Note: the PDK is modified. The flow below ran on ASAP7 with modified .lib files, in which the cells' delays, pin capacitances and power were randomly rescaled. The results are therefore not those of the original ASAP7. The other PDK files (.lef, .gds, wire RC) are unchanged.

## src/rtl/crc_check.sv

```systemverilog
// Receive-side LCRC checker: recomputes CRC-32 bit-serially (MSB first) over the TLP
// and reports match/mismatch with the received LCRC through a valid/ready handshake.
module crc_check #(
    parameter int unsigned TLP_W = 96,
    parameter int unsigned CRC_W = 32,
    parameter logic [31:0] POLY  = 32'h04C11DB7,
    parameter logic [31:0] INIT  = 32'hFFFFFFFF
) (
    input  logic                     clk,
    input  logic                     rst,
    input  logic                     in_valid,
    output logic                     in_ready,
    input  logic [TLP_W+CRC_W-1:0]   frame_in,
    output logic                     out_valid,
    input  logic                     out_ready,
    output logic [TLP_W-1:0]         tlp_out,
    output logic [CRC_W-1:0]         crc_calc,
    output logic                     crc_ok,
    output logic                     crc_err,
    output logic [7:0]               err_cnt
);

    localparam int unsigned FRAME_W  = TLP_W + CRC_W;
    localparam int unsigned CNT_W    = 7;
    localparam logic [CNT_W-1:0] LAST_CNT = CNT_W'(TLP_W - 1);

    localparam logic [1:0] ST_IDLE  = 2'd0;
    localparam logic [1:0] ST_CHECK = 2'd1;
    localparam logic [1:0] ST_DONE  = 2'd2;

    logic [1:0]       state_q,     state_d;
    logic [TLP_W-1:0] tlp_q,       tlp_d;
    logic [CRC_W-1:0] rx_crc_q,    rx_crc_d;
    logic [CRC_W-1:0] lfsr_q,      lfsr_d;
    logic [CNT_W-1:0] cnt_q,       cnt_d;
    logic             in_ready_q,  in_ready_d;
    logic             out_valid_q, out_valid_d;
    logic [TLP_W-1:0] tlp_out_q,   tlp_out_d;
    logic [CRC_W-1:0] crc_calc_q,  crc_calc_d;
    logic             crc_ok_q,    crc_ok_d;
    logic             crc_err_q,   crc_err_d;
    logic [7:0]       err_cnt_q,   err_cnt_d;

    logic [CNT_W-1:0] bit_idx;
    logic             data_bit;
    logic             fb;
    logic [CRC_W-1:0] lfsr_step;
    logic             match;

    // One LFSR step over the current TLP bit, walking from the MSB down.
    always_comb begin
        bit_idx   = LAST_CNT - cnt_q;
        data_bit  = tlp_q[bit_idx];
        fb        = lfsr_q[CRC_W-1] ^ data_bit;
        lfsr_step = {lfsr_q[CRC_W-2:0], 1'b0} ^ (fb ? POLY[CRC_W-1:0] : '0);
        match     = (lfsr_step == rx_crc_q);
    end

    always_comb begin
        state_d     = state_q;
        tlp_d       = tlp_q;
        rx_crc_d    = rx_crc_q;
        lfsr_d      = lfsr_q;
        cnt_d       = cnt_q;
        in_ready_d  = in_ready_q;
        out_valid_d = out_valid_q;
        tlp_out_d   = tlp_out_q;
        crc_calc_d  = crc_calc_q;
        crc_ok_d    = crc_ok_q;
        crc_err_d   = crc_err_q;
        err_cnt_d   = err_cnt_q;

        case (state_q)
            ST_IDLE: begin
                if (in_valid) begin
                    tlp_d      = frame_in[FRAME_W-1:CRC_W];
                    rx_crc_d   = frame_in[CRC_W-1:0];
                    lfsr_d     = INIT[CRC_W-1:0];
                    cnt_d      = '0;
                    in_ready_d = 1'b0;
                    state_d    = ST_CHECK;
                end
            end
            ST_CHECK: begin
                lfsr_d = lfsr_step;
                cnt_d  = cnt_q + CNT_W'(1);
                if (cnt_q == LAST_CNT) begin
                    cnt_d       = '0;
                    state_d     = ST_DONE;
                    out_valid_d = 1'b1;
                    tlp_out_d   = tlp_q;
                    crc_calc_d  = lfsr_step;
                    crc_ok_d    = match;
                    crc_err_d   = !match;
                    if (!match && (err_cnt_q != 8'hFF)) begin
                        err_cnt_d = err_cnt_q + 8'd1;
                    end
                end
            end
            ST_DONE: begin
                // Result is held until the consumer takes it; no new frame meanwhile.
                if (out_ready) begin
                    out_valid_d = 1'b0;
                    crc_ok_d    = 1'b0;
                    crc_err_d   = 1'b0;
                    in_ready_d  = 1'b1;
                    state_d     = ST_IDLE;
                end
            end
            default: begin
                out_valid_d = 1'b0;
                crc_ok_d    = 1'b0;
                crc_err_d   = 1'b0;
                in_ready_d  = 1'b1;
                state_d     = ST_IDLE;
            end
        endcase
    end

    always_ff @(posedge clk) begin
        if (!rst) begin
            state_q     <= ST_IDLE;
            tlp_q       <= '0;
            rx_crc_q    <= '0;
            lfsr_q      <= INIT[CRC_W-1:0];
            cnt_q       <= '0;
            in_ready_q  <= 1'b1;
            out_valid_q <= 1'b0;
            tlp_out_q   <= '0;
            crc_calc_q  <= '0;
            crc_ok_q    <= 1'b0;
            crc_err_q   <= 1'b0;
            err_cnt_q   <= '0;
        end else begin
            state_q     <= state_d;
            tlp_q       <= tlp_d;
            rx_crc_q    <= rx_crc_d;
            lfsr_q      <= lfsr_d;
            cnt_q       <= cnt_d;
            in_ready_q  <= in_ready_d;
            out_valid_q <= out_valid_d;
            tlp_out_q   <= tlp_out_d;
            crc_calc_q  <= crc_calc_d;
            crc_ok_q    <= crc_ok_d;
            crc_err_q   <= crc_err_d;
            err_cnt_q   <= err_cnt_d;
        end
    end

    assign in_ready  = in_ready_q;
    assign out_valid = out_valid_q;
    assign tlp_out   = tlp_out_q;
    assign crc_calc  = crc_calc_q;
    assign crc_ok    = crc_ok_q;
    assign crc_err   = crc_err_q;
    assign err_cnt   = err_cnt_q;

endmodule
```

## config.mk

```make
export PLATFORM = asap7
export DESIGN_NAME = crc_check
export DESIGN_NICKNAME = d
export VERILOG_FILES = /design/src/rtl/crc_check.sv
export SDC_FILE = /design/constraint.sdc
export NUM_CORES = 1
export LEC_CHECK = 0
export BUFFER_PORTS_ARGS = -buffer_cell BUFx4_ASAP7_75t_R
export CAP_MARGIN = 20
export CELL_PAD_IN_SITES_DETAIL_PLACEMENT = 1
export CELL_PAD_IN_SITES_GLOBAL_PLACEMENT = 1
export CORE_ASPECT_RATIO = 0.6
export CORE_MARGIN = 2.5
export CORE_UTILIZATION = 48
export CORNER = TC
export DETAILED_ROUTE_END_ITERATION = 10
export GPL_TIMING_DRIVEN = 0
export HOLD_SLACK_MARGIN = 2.0
export PLACE_DENSITY = 0.82
export REMOVE_ABC_BUFFERS = 1
export SLEW_MARGIN = 20
export SYNTH_ARGS = -nofsm -noshare
export SYNTH_HDL_FRONTEND = slang
export SYNTH_SLANG_ARGS = --single-unit
export TC_NLDM_LIB_FILES = /design/modified/asap7sc7p5t_AO_RVT_TT_nldm_211120.lib /design/modified/asap7sc7p5t_INVBUF_RVT_TT_nldm_220122.lib /design/modified/asap7sc7p5t_OA_RVT_TT_nldm_211120.lib /design/modified/asap7sc7p5t_SIMPLE_RVT_TT_nldm_211120.lib /design/modified/asap7sc7p5t_SEQ_RVT_TT_nldm_220123.lib
```

## constraint.sdc

```tcl
# times in ps, capacitances in fF
create_clock -name clk -period 1430 [get_ports clk]
set_input_delay 143 -clock clk [delete_from_list [all_inputs] [get_ports clk]]
set_output_delay 143 -clock clk [all_outputs]
set_load 3 [all_outputs]
```

## asap7_excerpts/config.mk

```make
# Excerpt of asap7/config.mk
# The design's config.mk overrides what is set with ?=.
export DONT_USE_CELLS          = *x1p*_ASAP7* *xp*_ASAP7*
export DONT_USE_CELLS          += SDF* ICG*
export IO_PLACER_H             ?= M4
export IO_PLACER_V             ?= M5
export MIN_ROUTING_LAYER       ?= M2
export MIN_CLK_ROUTING_LAYER   ?= M4
export MAX_ROUTING_LAYER       ?= M7
```

## asap7_excerpts/tech.lef

```lef
# Excerpt of asap7/lef/asap7_tech_1x_201209.lef
LAYER M1
  TYPE ROUTING ;
  DIRECTION VERTICAL ;
  PITCH 0.036 ;
  WIDTH 0.018 ;
END M1
LAYER M2
  TYPE ROUTING ;
  DIRECTION HORIZONTAL ;
  WIDTH 0.018 ;
  PITCH 0.045 0.036 ;
END M2
LAYER M3
  TYPE ROUTING ;
  DIRECTION VERTICAL ;
  PITCH 0.036 ;
  WIDTH 0.018 ;
END M3
LAYER M4
  TYPE ROUTING ;
  DIRECTION HORIZONTAL ;
  PITCH 0.048 ;
  WIDTH 0.024 ;
END M4
LAYER M5
  TYPE ROUTING ;
  DIRECTION VERTICAL ;
  PITCH 0.048 ;
  WIDTH 0.024 ;
END M5
LAYER M6
  TYPE ROUTING ;
  DIRECTION HORIZONTAL ;
  PITCH 0.064 ;
  WIDTH 0.032 ;
END M6
LAYER M7
  TYPE ROUTING ;
  DIRECTION VERTICAL ;
  PITCH 0.064 ;
  WIDTH 0.032 ;
  TYPE ROUTING ;
  DIRECTION VERTICAL ;
END M7
# Excerpt of asap7/lef/asap7sc7p5t_28_R_1x_220121a.lef
SITE asap7sc7p5t
  CLASS CORE ;
  SIZE 0.054 BY 0.270 ;
END asap7sc7p5t
```

## asap7_excerpts/setRC.tcl

```tcl
# Excerpt of asap7/setRC.tcl
# kohm/um and fF/um, for estimates until the routed wires are extracted.
set_layer_rc -layer M2 -resistance 4.62311E-02 -capacitance 1.84542E-01
set_layer_rc -layer M3 -resistance 3.63251E-02 -capacitance 1.53955E-01
set_layer_rc -layer M4 -resistance 2.03083E-02 -capacitance 1.89434E-01
set_layer_rc -layer M5 -resistance 1.93005E-02 -capacitance 1.71593E-01
set_layer_rc -layer M6 -resistance 1.18619E-02 -capacitance 1.76146E-01
set_layer_rc -layer M7 -resistance 1.25311E-02 -capacitance 1.47030E-01
set_wire_rc -signal -resistance 3.23151E-02 -capacitance 1.73323E-01
set_wire_rc -clock -resistance 5.13971E-02 -capacitance 1.44549E-01
```

## asap7_excerpts/modified/cells.lib

```liberty
/* modified .lib (not the original values) */
/* An excerpt, not the whole library; the values are the modified ones that the flow read. Cells:
   for some kinds of gate, the type with the most total area after synthesis of the first run. Some
   cells of the worst setup path after synthesis of the first run are included. Some of that path's
   arcs have their delay table, with only the index points near the path's slews and loads. Of an
   arc's conditions, only those that set its delay on the path are kept. Further tables are
   examples, with their first few index points only. All files have the units and conditions of the
   first. Everything else is left out. */
/* /design/modified/asap7sc7p5t_AO_RVT_TT_nldm_211120.lib (modified) */
library (asap7sc7p5t_AO_RVT_TT_nldm_211120) {
  delay_model : table_lookup;
  capacitive_load_unit (1,ff);
  leakage_power_unit : "1pW";
  time_unit : "1ps";
  voltage_unit : "1V";
  nom_voltage : 0.7;
  lu_table_template (delay_template_7x7_x1) {
    variable_1 : input_net_transition;
    variable_2 : total_output_net_capacitance;
  }
  cell (AO21x1_ASAP7_75t_R) {
    area : 0.08748;
    leakage_power () {
      value : 168.653;
    }
    pin (Y) {
      direction : output;
      function : "(A1 * A2) + (B)";
    }
    pin (A1) {
      direction : input;
      capacitance : 0.550465;
    }
    pin (A2) {
      direction : input;
      capacitance : 0.56432;
    }
    pin (B) {
      direction : input;
      capacitance : 0.56503;
    }
  }
  cell (AOI221x1_ASAP7_75t_R) {
    area : 0.20412;
    pin (Y) {
      direction : output;
      function : "(!A1 * !B1 * !C) + (!A1 * !B2 * !C) + (!A2 * !B1 * !C) + (!A2 * !B2 * !C)";
      timing () {
        related_pin : "A2";
        timing_sense : negative_unate;
        timing_type : combinational;
        when : "(A1 * !B1 * !B2 * !C)";
        cell_fall (delay_template_7x7_x1) {
          index_1 ("10, 20");
          index_2 ("2.88, 5.76");
          values ( \
            "28.0631, 43.8032", \
            "30.2563, 46.1345" \
          );
        }
      }
    }
    pin (A1) {
      direction : input;
      capacitance : 0.873454;
    }
    pin (A2) {
      direction : input;
      capacitance : 0.827107;
    }
    pin (B1) {
      direction : input;
      capacitance : 0.87314;
    }
    pin (B2) {
      direction : input;
      capacitance : 0.832694;
    }
    pin (C) {
      direction : input;
      capacitance : 0.860561;
    }
  }
}
/* /design/modified/asap7sc7p5t_INVBUF_RVT_TT_nldm_220122.lib (modified) */
library (asap7sc7p5t_INVBUF_RVT_TT_nldm_211120) {
  lu_table_template (delay_template_7x7_x1) {
    variable_1 : input_net_transition;
    variable_2 : total_output_net_capacitance;
  }
  cell (BUFx2_ASAP7_75t_R) {
    area : 0.0729;
    leakage_power () {
      value : 137.79;
    }
    pin (Y) {
      direction : output;
      function : "A";
    }
    pin (A) {
      direction : input;
      capacitance : 0.55565;
    }
  }
  cell (BUFx6f_ASAP7_75t_R) {
    area : 0.1458;
    pin (Y) {
      direction : output;
      function : "A";
      timing () {
        related_pin : "A";
        timing_sense : positive_unate;
        timing_type : combinational;
        cell_fall (delay_template_7x7_x1) {
          index_1 ("5, 10, 20, 40");
          index_2 ("2.88, 5.76, 11.52, 23.04");
          values ( \
            "17.1243, 19.5526, 23.6132, 30.8613", \
            "19.1007, 21.5311, 25.5999, 32.8591", \
            "22.9612, 25.3572, 29.4264, 36.6684", \
            "29.4556, 31.9705, 36.1811, 43.4824" \
          );
        }
      }
    }
    pin (A) {
      direction : input;
      capacitance : 1.25098;
    }
  }
  cell (INVx1_ASAP7_75t_R) {
    area : 0.04374;
    leakage_power () {
      value : 76.2266;
    }
    pin (Y) {
      direction : output;
      function : "!A";
      timing () {
        related_pin : "A";
        timing_sense : negative_unate;
        timing_type : combinational;
        cell_rise (delay_template_7x7_x1) {
          index_1 ("20, 40, 80");
          index_2 ("0.72, 1.44, 2.88");
          values ( \
            "13.2162, 17.4062, 24.1276", \
            "17.8865, 23.5964, 32.1892", \
            "24.0355, 32.0606, 44.1644" \
          );
        }
      }
    }
    pin (A) {
      direction : input;
      capacitance : 0.663323;
    }
  }
}
/* /design/modified/asap7sc7p5t_OA_RVT_TT_nldm_211120.lib (modified) */
library (asap7sc7p5t_OA_RVT_TT_nldm_211120) {
  lu_table_template (delay_template_7x7_x1) {
    variable_1 : input_net_transition;
    variable_2 : total_output_net_capacitance;
  }
  power_lut_template (power_template_7x7_x1) {
    variable_1 : input_transition_time;
    variable_2 : total_output_net_capacitance;
  }
  cell (OA211x2_ASAP7_75t_R) {
    area : 0.11664;
    leakage_power () {
      value : 163.199;
    }
    pin (Y) {
      direction : output;
      function : "(A1 * B * C) + (A2 * B * C)";
      timing () {
        related_pin : "A2";
        timing_sense : positive_unate;
        timing_type : combinational;
        cell_rise (delay_template_7x7_x1) {
          index_1 ("20, 40, 80");
          index_2 ("1.44, 2.88");
          values ( \
            "36.2886, 41.333", \
            "43.0859, 48.0627", \
            "52.4818, 57.6226" \
          );
        }
      }
      internal_power () {
        related_pin : "C";
        when : "(!A1 * A2 * B)";
        rise_power (power_template_7x7_x1) {
          index_1 ("5, 10, 20");
          index_2 ("1.44, 2.88, 5.76");
          values ( \
            "0.228064, 0.235555, 0.245126", \
            "0.225675, 0.233335, 0.243564", \
            "0.223974, 0.231046, 0.24066" \
          );
        }
      }
    }
    pin (A1) {
      direction : input;
      capacitance : 0.502735;
    }
    pin (A2) {
      direction : input;
      capacitance : 0.532415;
    }
    pin (B) {
      direction : input;
      capacitance : 0.405626;
    }
    pin (C) {
      direction : input;
      capacitance : 0.416588;
    }
  }
}
/* /design/modified/asap7sc7p5t_SIMPLE_RVT_TT_nldm_211120.lib (modified) */
library (asap7sc7p5t_SIMPLE_RVT_TT_nldm_211120) {
  lu_table_template (delay_template_7x7_x1) {
    variable_1 : input_net_transition;
    variable_2 : total_output_net_capacitance;
  }
  power_lut_template (power_template_7x7_x1) {
    variable_1 : input_transition_time;
    variable_2 : total_output_net_capacitance;
  }
  cell (AND2x2_ASAP7_75t_R) {
    area : 0.08748;
    leakage_power () {
      value : 205.207;
    }
    pin (Y) {
      direction : output;
      function : "(A * B)";
      timing () {
        related_pin : "B";
        timing_sense : positive_unate;
        timing_type : combinational;
        cell_fall (delay_template_7x7_x1) {
          index_1 ("10, 20, 40");
          index_2 ("1.44, 2.88, 5.76");
          values ( \
            "18.0072, 20.7143, 25.3209", \
            "21.2041, 23.8936, 28.5129", \
            "26.8244, 29.6072, 34.2123" \
          );
        }
      }
    }
    pin (A) {
      direction : input;
      capacitance : 0.478493;
    }
    pin (B) {
      direction : input;
      capacitance : 0.521059;
    }
  }
  cell (NAND2x1_ASAP7_75t_R) {
    area : 0.08748;
    leakage_power () {
      value : 103.096;
    }
    pin (Y) {
      direction : output;
      function : "(!A) + (!B)";
      timing () {
        related_pin : "A";
        timing_sense : negative_unate;
        timing_type : combinational;
        cell_rise (delay_template_7x7_x1) {
          index_1 ("10, 20, 40");
          index_2 ("0.72, 1.44, 2.88, 5.76");
          values ( \
            "11.9716, 15.0025, 20.707, 32.0624", \
            "15.5932, 18.567, 24.3422, 35.697", \
            "21.1182, 25.0671, 31.8237, 43.2844" \
          );
        }
      }
      internal_power () {
        related_pin : "B";
        rise_power (power_template_7x7_x1) {
          index_1 ("5, 10, 20");
          index_2 ("0.72, 1.44, 2.88");
          values ( \
            "0.1842, 0.191528, 0.197462", \
            "0.176954, 0.182695, 0.189335", \
            "0.169785, 0.174153, 0.18077" \
          );
        }
      }
    }
    pin (A) {
      direction : input;
      capacitance : 1.12881;
    }
    pin (B) {
      direction : input;
      capacitance : 1.12898;
    }
  }
  cell (NOR2x1_ASAP7_75t_R) {
    area : 0.08748;
    leakage_power () {
      value : 82.8834;
    }
    pin (Y) {
      direction : output;
      function : "(!A * !B)";
      timing () {
        related_pin : "A";
        timing_sense : negative_unate;
        timing_type : combinational;
        cell_rise (delay_template_7x7_x1) {
          index_1 ("5, 10");
          index_2 ("0.72, 1.44");
          values ( \
            "10.4457, 13.6034", \
            "12.138, 15.3206" \
          );
        }
      }
    }
    pin (A) {
      direction : input;
      capacitance : 0.981333;
    }
    pin (B) {
      direction : input;
      capacitance : 0.996836;
    }
  }
  cell (OR3x1_ASAP7_75t_R) {
    area : 0.08748;
    leakage_power () {
      value : 127.435;
    }
    pin (Y) {
      direction : output;
      function : "(A) + (B) + (C)";
    }
    pin (A) {
      direction : input;
      capacitance : 0.66249;
    }
    pin (B) {
      direction : input;
      capacitance : 0.619429;
    }
    pin (C) {
      direction : input;
      capacitance : 0.61975;
    }
  }
  cell (OR4x1_ASAP7_75t_R) {
    area : 0.10206;
    pin (Y) {
      direction : output;
      function : "(A) + (B) + (C) + (D)";
      timing () {
        related_pin : "B";
        timing_sense : positive_unate;
        timing_type : combinational;
        cell_fall (delay_template_7x7_x1) {
          index_1 ("40, 80, 160");
          index_2 ("1.44, 2.88, 5.76");
          values ( \
            "58.7135, 67.1398, 81.1517", \
            "68.1504, 76.8218, 91.2263", \
            "82.6558, 91.675, 106.254" \
          );
        }
      }
    }
    pin (A) {
      direction : input;
      capacitance : 0.667716;
    }
    pin (B) {
      direction : input;
      capacitance : 0.618078;
    }
    pin (C) {
      direction : input;
      capacitance : 0.61351;
    }
    pin (D) {
      direction : input;
      capacitance : 0.6353;
    }
  }
  cell (XNOR2x2_ASAP7_75t_R) {
    area : 0.16038;
    leakage_power () {
      value : 215.249;
    }
    pin (Y) {
      direction : output;
      function : "(A * B) + (!A * !B)";
      timing () {
        related_pin : "A";
        timing_sense : positive_unate;
        timing_type : combinational;
        when : "B";
        cell_rise (delay_template_7x7_x1) {
          index_1 ("5, 10, 20");
          index_2 ("1.44, 2.88");
          values ( \
            "32.3989, 37.8667", \
            "34.1072, 39.5743", \
            "37.4333, 42.8823" \
          );
        }
      }
    }
    pin (A) {
      direction : input;
      capacitance : 1.27418;
    }
    pin (B) {
      direction : input;
      capacitance : 1.23186;
    }
  }
}
/* /design/modified/asap7sc7p5t_SEQ_RVT_TT_nldm_220123.lib (modified) */
library (asap7sc7p5t_SEQ_RVT_TT_nldm_220123) {
  lu_table_template (delay_template_7x7) {
    variable_1 : input_net_transition;
    variable_2 : total_output_net_capacitance;
  }
  power_lut_template (passive_power_template_7x1) {
    variable_1 : input_transition_time;
  }
  cell (DFFHQNx1_ASAP7_75t_R) {
    area : 0.2916;
    leakage_power () {
      value : 181.492;
    }
    pin (QN) {
      direction : output;
      function : "IQN";
      timing () {
        related_pin : "CLK";
        timing_sense : non_unate;
        timing_type : rising_edge;
        cell_fall (delay_template_7x7) {
          index_1 ("5, 10");
          index_2 ("1.44, 2.88, 5.76, 11.52");
          values ( \
            "66.8304, 77.8073, 94.21, 121.444", \
            "69.1238, 80.1017, 96.5049, 123.732" \
          );
        }
      }
    }
    pin (CLK) {
      direction : input;
      capacitance : 0.43201;
      internal_power () {
        when : "(!D * !QN)";
        fall_power (passive_power_template_7x1) {
          index_1 ("5, 10, 20");
          values ( \
            "0.522192, 0.519069, 0.5137" \
          );
        }
      }
    }
    pin (D) {
      direction : input;
      capacitance : 0.508528;
    }
    ff (IQN,IQNN) {
      clocked_on : "CLK";
      next_state : "!D";
    }
  }
}
```

Results with the modified .lib:
; ---- The excerpt's cells in the synthesized netlist of the first run
[synth_cell_usage]
columns = lib_cell, n, total_area_um2
row1 = DFFHQNx1, 309, 90.104
row2 = OA211x2, 279, 32.543
row3 = NAND2x1, 246, 21.520
row4 = INVx1, 181, 7.917
row5 = BUFx2, 108, 7.873
row6 = AO21x1, 56, 4.899
row7 = AND2x2, 50, 4.374
row8 = XNOR2x2, 24, 3.849
row9 = OR3x1, 43, 3.762
row10 = OR4x1, 14, 1.429
row11 = BUFx6f, 4, 0.583
row12 = AOI221x1, 2, 0.408
row13 = NOR2x1, 4, 0.350
row14 = types not in the excerpt (23), 190, 22.818
row15 = all cells, 1510, 202.429

; ---- Slew, load and delay along the worst setup path after synthesis of the first run
; Ideal clock, no wire load.
[synth_launch]
path_type = register -> register
launch_clock_arrival_ps = 0.0
[synth_arcs]
columns = lib_cell, pins, edges, input_slew_ps, output_load_fF, cell_delay_ps, out_arrival_ps
row1 = DFFHQNx1, CLK -> QN, rise -> fall, 0.0, 3.71, 80.2, 80.2
row2 = INVx1, A -> Y, fall -> rise, 53.0, 1.21, 24.3, 104.5
row3 = BUFx3, A -> Y, rise -> rise, 27.8, 5.67, 31.2, 135.7
row4 = BUFx3, A -> Y, rise -> rise, 22.7, 5.63, 29.7, 165.4
row5 = AO21x1, A1 -> Y, rise -> rise, 22.5, 0.37, 17.8, 183.3
row6 = AO22x1, A1 -> Y, rise -> rise, 8.7, 0.90, 21.9, 205.2
row7 = OA31x2, A2 -> Y, rise -> rise, 13.4, 1.25, 33.8, 239.0
row8 = AOI221x1, A2 -> Y, rise -> fall, 16.4, 4.55, 38.6, 277.6
row9 = OR4x1, B -> Y, fall -> fall, 66.2, 2.85, 73.3, 350.9
row10 = AND2x2, B -> Y, fall -> fall, 37.5, 1.25, 25.8, 376.7
row11 = BUFx6f, A -> Y, fall -> fall, 8.8, 9.37, 23.6, 400.3
row12 = OA21x2, A1 -> Y, fall -> fall, 16.5, 0.53, 29.7, 430.0
row13 = OR5x1, B -> Y, fall -> fall, 10.1, 2.81, 67.1, 497.1
row14 = BUFx6f, A -> Y, fall -> fall, 39.4, 8.18, 33.6, 530.6
row15 = NAND2x1, A -> Y, fall -> rise, 16.1, 1.60, 17.8, 548.4
row16 = OA211x2, A2 -> Y, rise -> rise, 21.7, 0.51, 33.6, 582.0
[synth_capture]
arrival_ps = 582.0
t_required_ps = 1403.0
slack_ps = 821.0

Results with the modified .lib:
==> flow_summary.toml, run 1 <==
[setup_path]
cp_data_arrival_time_ps = 894
r2r_setup_slack_ps = 608
maximum_single_stage_delay_on_the_critical_path_ps = 140
critical_path_source_type = "flop"
worst_ep_required_time_ps = 1502
r2r-start = "cnt_q[1]"
setup_cp_type = "reg2reg"
crit-reg2reg-capture = "err_cnt[2]"
path_cells = "INVx1 -> OA211x2 -> OA21x2 -> OAI21x1 -> AOI221x1 -> OR4x1 -> AND2x2 -> OA21x2 -> OR5x1 -> NAND2x1 -> OA211x2"
cpMaxStageDelayCell = "DFFHQNx2_ASAP7_75t_R"
crit_path_max_fanout = 24
timing.critical_path.to_type = "flop"
rr_worst_depth = 11

[yosys]
synth-seq-area-share = 0.445
yosys.area.top_type_share = 0.445
synth.avg_cell_area_um2 = 0.134
post_synth_top_area_cell = "DFFHQNx1_ASAP7_75t_R"
synthesis.instances = 1510
post_synth_main_area_contributors = "DFFHQNx1_ASAP7_75t_R (45%), OA211x2_ASAP7_75t_R (16%), NAND2x1_ASAP7_75t_R (11%)"
synth_area_um2 = 202
synth-seq-cells = 309
synth_top_flop_cell = "DFFHQNx1_ASAP7_75t_R"
synth_most_common_cell = "DFFHQNx1_ASAP7_75t_R"
yosys-top-cells-count = "DFFHQNx1_ASAP7_75t_R (309), OA211x2_ASAP7_75t_R (279), NAND2x1_ASAP7_75t_R (246)"
synth.lib_cells_used.distinct = 36
ys_warn_count = 1
async_reset_ff_frac = 0

[clock_network]
tritoncts = "done"
cts_hold_repair.buffers = 0
htreeDepth = 1
cts_root_buffer = "BUFx8_ASAP7_75t_R"
ctsResizeCount = 0
numClockSinks = 309
clock_latency_ps = 95
cts-root-to-sink-buffers = 3
cts.reportedPaths.clkPinSlew_ps = 20
post-cts-setup-buffer-count = 0
numCtsBuffers = 16

[power_and_ir_drop]
power.share.combinational = 0.184
power.net_switching_mw = 0.139
share_clk_of_total_power = 0.291
max-vdd-ir-drop_v = 0.00126
netSwitchingFraction = 0.279
power.density_cell_area_mw_per_mm2 = 2070
total_leakage_power_nw = 251
pwr-share-seq = 0.524
p_int_mw = 0.358

[timing]
grt_setup_unrepaired = "no"
post-route-worst-setup-slack_ps = 608
fmax_mhz = 1220
final.setup_skew_ps = 9.71
layout_worst_path_cycle_share = 0.575
worst_slew_pin_slew_ps = 234
final-setup-viol-count = 0
timing_max_transition_violations_final = 0
worst_hold_slack_ps = 72.5
maxSlewHeadroom = 0.268
finalWorstPathRequiredPeriod_ps = 822
final-hold-violation-count = 0

[die]
dieHeight_um = 20.9
initial_core_util = 0.489
placeableCoreArea_um2 = 414
dieArea_um2 = 659
num_io_pins = 272
row_count = 58
die_w_um = 31.5

[detailed_routing]
route.antenna.remaining_nets = 0
remaining_drc_errors = 0
avgRoutedWirePerCell_um = 2.90
viasPerCell = 7.84
dr.first_iter.drc_count = 403
detail_route.first_pass.iterations = 4
wl_um = 5500
num_vias = 14800

[global_routing]
global_route_wire_length_before_repair_um = 8120
grt_max_degree = 103
gr_ovfl_total = 0
first_global_vias = 14000
global_route.usage.total = 0.0964

[min_path]
hold_start = "err_cnt[7]"
hold_path_depth = 1
min-delay-path-class = "reg2reg"
min_delay_worst_endpoint = "err_cnt[7]"

[finish]
area_occupied_by_multi_input_gates_um2 = 95.1
storage_element_area_um2 = 90.1
num-nets-final = 1871
antennaDiodeCount = 0
final-instance-count-excl-fill = 1893
finalInstanceArea_um2 = 241
filler_cell_count = 2802
post_route_cells_drive_above_1_share = 0.463
area_growth_pct = 19.0

[job]
timing.max_cap.violations = 0

[placement]
routabilityCongestion = 0.540
hpwlAfterDp_um = 4180
placement.cell_area_um2 = 235
placed_cells_incl_taps = 1867
numPortBuffers = 271
dp_slack_ps = 612

[outcome]
outcome = "complete, no violations"
metrics by stage:
stage               TNS [ps]   util  total power, mW
finish                     0  0.581            0.498
global route               0  0.581            0.510
CTS                        0  0.581            0.499
detailed placement         0  0.567            0.361
global placement      -86079  0.543            0.370
floorplan             -24672      -            0.345
kinds of logic (layout without fill, tap and decap cells):
family,after synthesis,count (layout),share of synthesized area
xor+xnor,42,42,0.0333
simple gates,414,414,0.182
buf+inv,302,539,0.0849
compound gates,443,443,0.255
flops,309,309,0.445
worst max path at each step:
stage             start      endpoint  slack [ps]
3_3_place_gp   cnt_q[0]  crc_calc[13]        -641
5_1_grt        cnt_q[0]    err_cnt[2]         583
6_report       cnt_q[1]    err_cnt[2]         608
3_5_place_dp   cnt_q[0]    err_cnt[4]         612
4_1_cts        cnt_q[0]    err_cnt[2]         613
2_1_floorplan  cnt_q[0]    err_cnt[5]        -197
flip-flops by register name, indices dropped and copies added, names as in the netlist:
register   cells
cnt_q          7
crc_calc      32
crc_err        1
crc_ok         1
err_cnt        8
in_ready       1
lfsr_q        32
out_valid      1
rx_crc_q      32
state_q        2
tlp_out       96
tlp_q         96
cell usage in the layout (no fill, tap or decap), types with 7 or more instances in the layout:
master | synthesis | layout
OR2x2_ASAP7_75t_R | 31 | 31
XNOR2x2_ASAP7_75t_R | 24 | 24
OA211x2_ASAP7_75t_R | 279 | 279
AND3x1_ASAP7_75t_R | 13 | 13
OR3x1_ASAP7_75t_R | 43 | 43
BUFx16f_ASAP7_75t_R | 0 | 14
BUFx6f_ASAP7_75t_R | 4 | 55
AND2x2_ASAP7_75t_R | 50 | 50
AO22x1_ASAP7_75t_R | 17 | 17
AO21x1_ASAP7_75t_R | 56 | 56
INVx1_ASAP7_75t_R | 181 | 180
XOR2x2_ASAP7_75t_R | 18 | 18
OR4x1_ASAP7_75t_R | 14 | 14
NAND2x1_ASAP7_75t_R | 246 | 246
BUFx4_ASAP7_75t_R | 0 | 270
OAI21x1_ASAP7_75t_R | 26 | 26
AOI21x1_ASAP7_75t_R | 7 | 7
DFFHQNx1_ASAP7_75t_R | 309 | 307
OA21x2_ASAP7_75t_R | 32 | 32
final cells by class:
type	instances	area share
clock buffers	22	0.0232
clock inverters	4	0.00103
inverters	181	0.0329
multi-input cells	899	0.395
flip-flops and latches	309	0.374
well taps	146	0.0177
repair buffers	332	0.156
routing by layer:
layer,track usage,vias to the layer above,wire (um)
M2,0.216,8194,2150
M1,-,5584,-
M7,0,-,0
M6,0,2,0
M3,0.177,838,2360
M5,0.0353,2,367
M4,0.0453,219,622
power groups by stage:
stage	combinational (mW)	clock, mW	sequential, mW
6_report	0.0918	0.145	0.261
5_1_grt	0.0956	0.153	0.261
4_1_cts	0.0917	0.146	0.261
3_5_place_dp	0.0912	0	0.269
3_3_place_gp	0.100	0	0.270
2_1_floorplan	0.0776	0	0.268
worst max-delay path: cells and delay by family (launching register included):
| family | cells | cell delay, ps |
|---|---|---|
| buf+inv | 1 | 75 |
| simple gates | 4 | 293 |
| flops | 1 | 140 |
| compound gates | 6 | 279 |
No activity file was read; power rests on OpenSTA's default activity.
==> run 2, diff against run 1 <==
Settings changed: CORE_UTILIZATION 48 to 45, PLACE_DENSITY 0.82 to 0.78.
Clock period 1430 ps to 850 ps, I/O delays scaled along.
Results with the modified .lib:
==> flow_summary.toml, run 2 (synthesis gave the netlist of run 1 again) <==
[power_and_ir_drop]
max-vdd-ir-drop_v = 0.00225
power.net_switching_mw = 0.233
power.share.combinational = 0.186
total_leakage_power_nw = 251
power.density_cell_area_mw_per_mm2 = 3460
netSwitchingFraction = 0.280
pwr-share-seq = 0.526
share_clk_of_total_power = 0.288
post-layout-total-power_mw = 0.833
p_int_mw = 0.599

[finish]
storage_element_area_um2 = 90.1
mostFrequentLayoutCells = "DFFHQNx1_ASAP7_75t_R (308), OA211x2_ASAP7_75t_R (279), BUFx4_ASAP7_75t_R (270), NAND2x1_ASAP7_75t_R (246), INVx1_ASAP7_75t_R (180)"
final-instance-count-excl-fill = 1897
num-nets-final = 1872
area_growth_pct = 19.0
area_occupied_by_multi_input_gates_um2 = 95.1
final_core_utilization = 0.544
post_route_cells_drive_above_1_share = 0.462
filler_cell_count = 2946
most_common_cell_after_layout_fill_and_taps_aside = "DFFHQNx1_ASAP7_75t_R"
antennaDiodeCount = 0

[detailed_routing]
route.antenna.remaining_nets = 0
wl_um = 5440
routed-wl-m4_um = 594
m3WireLength_um = 2270
avgRoutedWirePerCell_um = 2.87
m2Wirelength_um = 2210
detail_route.first_pass.iterations = 4
remaining_drc_errors = 0
num_vias = 14700
dr.first_iter.drc_count = 343
viasPerCell = 7.77

[setup_path]
crit-reg2reg-capture = "err_cnt[5]"
timing.critical_path.to_type = "flop"
timing.critical_path.max_delay_family = "simple AND/OR/NAND/NOR gates"
cpMaxStageDelayCell = "DFFHQNx3_ASAP7_75t_R"
r2r_setup_slack_ps = 54
maximum_single_stage_delay_on_the_critical_path_ps = 142
rr_worst_depth = 12
crit_path_max_fanout = 19
setup_cp_type = "reg2reg"
r2r-start = "cnt_q[0]"
critical_path_source_type = "flop"
path_cells = "INVx2 -> BUFx10 -> AO21x1 -> AO22x1 -> OA31x2 -> AOI221x1 -> OR4x1 -> AND2x2 -> OA21x2 -> OR5x1 -> NAND2x1 -> OA211x2"
cp_data_arrival_time_ps = 876
worstPathBufferInverterCount = 2
worst_ep_required_time_ps = 930

[global_routing]
global_route_wire_length_before_repair_um = 8010
gr_ovfl_total = 0
first_global_vias = 13700
global_route.usage.total = 0.0910
grt_max_degree = 108

[placement]
placed_cells_incl_taps = 1873
numPortBuffers = 271
routabilityCongestion = 0.531
dp_slack_ps = 56.9
hpwlAfterDp_um = 4160

[timing]
tns_ps = 0
final-hold-violation-count = 0
grt_setup_unrepaired = "no"
post-route-worst-setup-slack_ps = 53.5
final-setup-viol-count = 0
maxSlewHeadroom = 0.270
finalWorstPathRequiredPeriod_ps = 796
timing_max_transition_violations_final = 0
fmax_mhz = 1260
final.setup_skew_ps = 11.3
layout_worst_path_cycle_share = 0.937
worst_slew_pin_slew_ps = 234

[outcome]
outcome = "complete, no violations"

[clock_network]
numCtsBuffers = 16
cts-root-to-sink-buffers = 3
clock_latency_ps = 98
cts.reportedPaths.clkPinSlew_ps = 21
numClockSinks = 309
cts_root_buffer = "BUFx8_ASAP7_75t_R"
htreeDepth = 1
tritoncts = "done"
post-cts-setup-buffer-count = 0
ctsResizeCount = 0
cts_hold_repair.buffers = 0

[min_path]
hold_start = "frame_in[60]"
min-delay-path-class = "in2reg"
min_delay_worst_endpoint = "tlp_q[28]"
hold_path_depth = 2

[die]
num_io_pins = 272
dieArea_um2 = 694
initial_core_util = 0.457
dieHeight_um = 21.4
placeableCoreArea_um2 = 443
row_count = 60
die_w_um = 32.4

[job]
timing.max_cap.violations = 0
==> run 2: changes by cell type in the layout (fill, tap and decap cells not counted), sizes merged <==
cell  change
BUF       -1
==> run 2: power by group through the flow <==
stage | Combinational, mW | Clock (mW) | Sequential (mW)
6_report | 0.155 | 0.240 | 0.438
5_1_grt | 0.162 | 0.255 | 0.439
4_1_cts | 0.155 | 0.244 | 0.439
3_5_place_dp | 0.154 | 0 | 0.453
3_3_place_gp | 0.170 | 0 | 0.454
2_1_floorplan | 0.130 | 0 | 0.450
==> run 2: metal layers <==
metal | track usage | vias to the layer above | share of wire
M5 | 0.0332 | 2 | 0.066
M7 | 0 | - | 0
M2 | 0.213 | 8172 | 0.41
M1 | - | 5584 | -
M6 | 0 | 0 | 0
M4 | 0.0423 | 236 | 0.11
M3 | 0.160 | 744 | 0.42
==> run 2: worst reg2reg max path, delay by kind of cell (launching register included) <==
kind / cells / stage delay (ps)
simple gates: 4 / 297
flops: 1 / 142
buf+inv: 2 / 103
compound gates: 6 / 238
==> run 2: metrics by stage <==
step	instance area, um2	hold slack (ps)
after floorplan	193	69.3
after global placement	225	72.4
after detailed placement	235	74.5
after CTS	241	26.4
after global routing	241	23.3
final	241	28.5
==> run 2: cell type report <==
| type | instances | share of cell area |
|---|---|---|
| sequential | 309 | 0.374 |
| clock buffer | 20 | 0.0221 |
| multi-input combinational | 899 | 0.395 |
| tap | 151 | 0.0183 |
| timing repair buffer | 333 | 0.156 |
| clock inverter | 4 | 0.00127 |
| inverter | 181 | 0.0329 |
==> run 2: how the worst max path moves through the flow <==
stage                     startpoint     endpoint  slack, ps  depth (start not counted)
final                       cnt_q[0]   err_cnt[5]         54                         12
after global routing        cnt_q[0]   err_cnt[5]         29                         12
after CTS                   cnt_q[0]   err_cnt[5]         58                         12
after detailed placement    cnt_q[0]   err_cnt[5]         57                         12
after global placement      cnt_q[0]  tlp_out[25]      -1231                          5
after floorplan             cnt_q[0]   err_cnt[5]       -777                          7
==> run 3, diff against run 2 <==
Settings changed: CORE_MARGIN 2.5 to 1.5, CTS_BUF_LIST set to BUFx16f_ASAP7_75t_R.
Results with the modified .lib:
==> flow_summary.toml, run 3 (synthesis gave the netlist of run 1 again) <==
[timing]
final-setup-viol-count = 0
worst_slew_pin_slew_ps = 203
final-hold-violation-count = 0
worst_hold_slack_ps = 42.5
finalWorstPathRequiredPeriod_ps = 816
grt_setup_unrepaired = "no"
fmax_mhz = 1230
final.setup_skew_ps = 13.0
layout_worst_path_cycle_share = 0.960
timing_max_transition_violations_final = 0
maxSlewHeadroom = 0.366

[clock_network]
cts_hold_repair.buffers = 0
tritoncts = "done"
post-cts-setup-buffer-count = 0
cts-root-to-sink-buffers = 3
clock_latency_ps = 84
numCtsBuffers = 16
ctsResizeCount = 0
cts.reportedPaths.clkPinSlew_ps = 22
cts_root_buffer = "BUFx16f_ASAP7_75t_R"
htreeDepth = 1
numClockSinks = 309

[die]
dieArea_um2 = 590
initial_core_util = 0.457
dieHeight_um = 19.4
num_io_pins = 272
die_w_um = 30.4
placeableCoreArea_um2 = 443
row_count = 60

[finish]
final-instance-count-excl-fill = 1904
antennaDiodeCount = 0
mostFrequentLayoutCells = "DFFHQNx1_ASAP7_75t_R (308), OA211x2_ASAP7_75t_R (279), BUFx4_ASAP7_75t_R (270), NAND2x1_ASAP7_75t_R (246), INVx1_ASAP7_75t_R (183)"
most_common_cell_after_layout_fill_and_taps_aside = "DFFHQNx1_ASAP7_75t_R"
num-nets-final = 1877
post_route_cells_drive_above_1_share = 0.463
area_growth_pct = 19.6
final_core_utilization = 0.547

[detailed_routing]
wl_um = 5170
num_vias = 14800
avgRoutedWirePerCell_um = 2.71
dr.first_iter.drc_count = 393
m2Wirelength_um = 2160
route.antenna.remaining_nets = 0
m3WireLength_um = 2270
remaining_drc_errors = 0
viasPerCell = 7.77
detail_route.first_pass.iterations = 4
routed-wl-m4_um = 463

[global_routing]
grt_max_degree = 110
first_global_vias = 13700
gr_ovfl_total = 0
global_route_wire_length_before_repair_um = 7800
global_route.usage.total = 0.102

[power_and_ir_drop]
max-vdd-ir-drop_v = 0.00229
total_leakage_power_nw = 254
post-layout-total-power_mw = 0.847
power.density_cell_area_mw_per_mm2 = 3500

[job]
timing.max_cap.violations = 0

[setup_path]
setup_cp_type = "reg2reg"
cp_data_arrival_time_ps = 876
worstSetupPathDepth = 13
worst_ep_required_time_ps = 909
crit_path_max_fanout = 21
critical_path_source_type = "flop"
rr_worst_depth = 13
path_cells = "BUFx12f -> INVx3 -> BUFx12 -> AO21x1 -> AO22x1 -> OA31x2 -> AOI221x1 -> OR4x1 -> AND2x2 -> OA21x2 -> OR5x2 -> NAND2x1 -> OA211x2"
worstPathBufferInverterCount = 3
cpMaxStageDelayCell = "DFFHQNx3_ASAP7_75t_R"
timing.critical_path.to_type = "flop"
timing.critical_path.max_delay_family = "simple AND/OR/NAND/NOR gates"
maximum_single_stage_delay_on_the_critical_path_ps = 133

[placement]
numPortBuffers = 271
routabilityCongestion = 0.534
placed_cells_incl_taps = 1878
hpwlAfterDp_um = 3870

[min_path]
hold_path_depth = 2
min-delay-path-class = "in2reg"

[outcome]
outcome = "complete, no violations"
-- run 3: cell type report --
class | instances | area, um2
clock buffer | 17 | 5.45
inverter | 181 | 7.95
multi-input combinational | 899 | 95.1
sequential | 309 | 90.1
clock inverter | 9 | 0.612
fill | 2910 | 201
timing repair buffer | 338 | 38.4
tap | 151 | 4.40
-- run 3: path summary, 6_finish.rpt --
kind	end	start	slack, ps
max	err_cnt[2]	cnt_q[0]	34
min	tlp_q[37]	frame_in[69]	42
max reg2reg	err_cnt[2]	cnt_q[0]	34
min reg2reg	err_cnt[7]	err_cnt[7]	73
-- run 3: power by group --
| part | internal, mW | total [mW] | switching [mW] |
|---|---|---|---|
| registers | 0.413 | 0.438 | 0.0245 |
| logic | 0.0861 | 0.156 | 0.0696 |
| clock network | 0.107 | 0.253 | 0.146 |
| total | 0.607 | 0.847 | 0.240 |
-- run 3: stage by stage --
stage	setup WS, ps	TNS, ps	instance area, um2
floorplan	-777	-145784	193
global placement	-1248	-243365	225
detailed placement	4.02	0	236
CTS	6.28	0	242
global route	4.79	0	242
finish	33.7	0	242
-- run 3: per-layer routing --
layer,GRT usage,part of all wire,vias to the layer above
M1,-,-,5596
M4,0.0363,0.090,230
M6,0,0,0
M3,0.187,0.44,767
M2,0.246,0.42,8206
M5,0.0307,0.054,2
M7,0,0,-
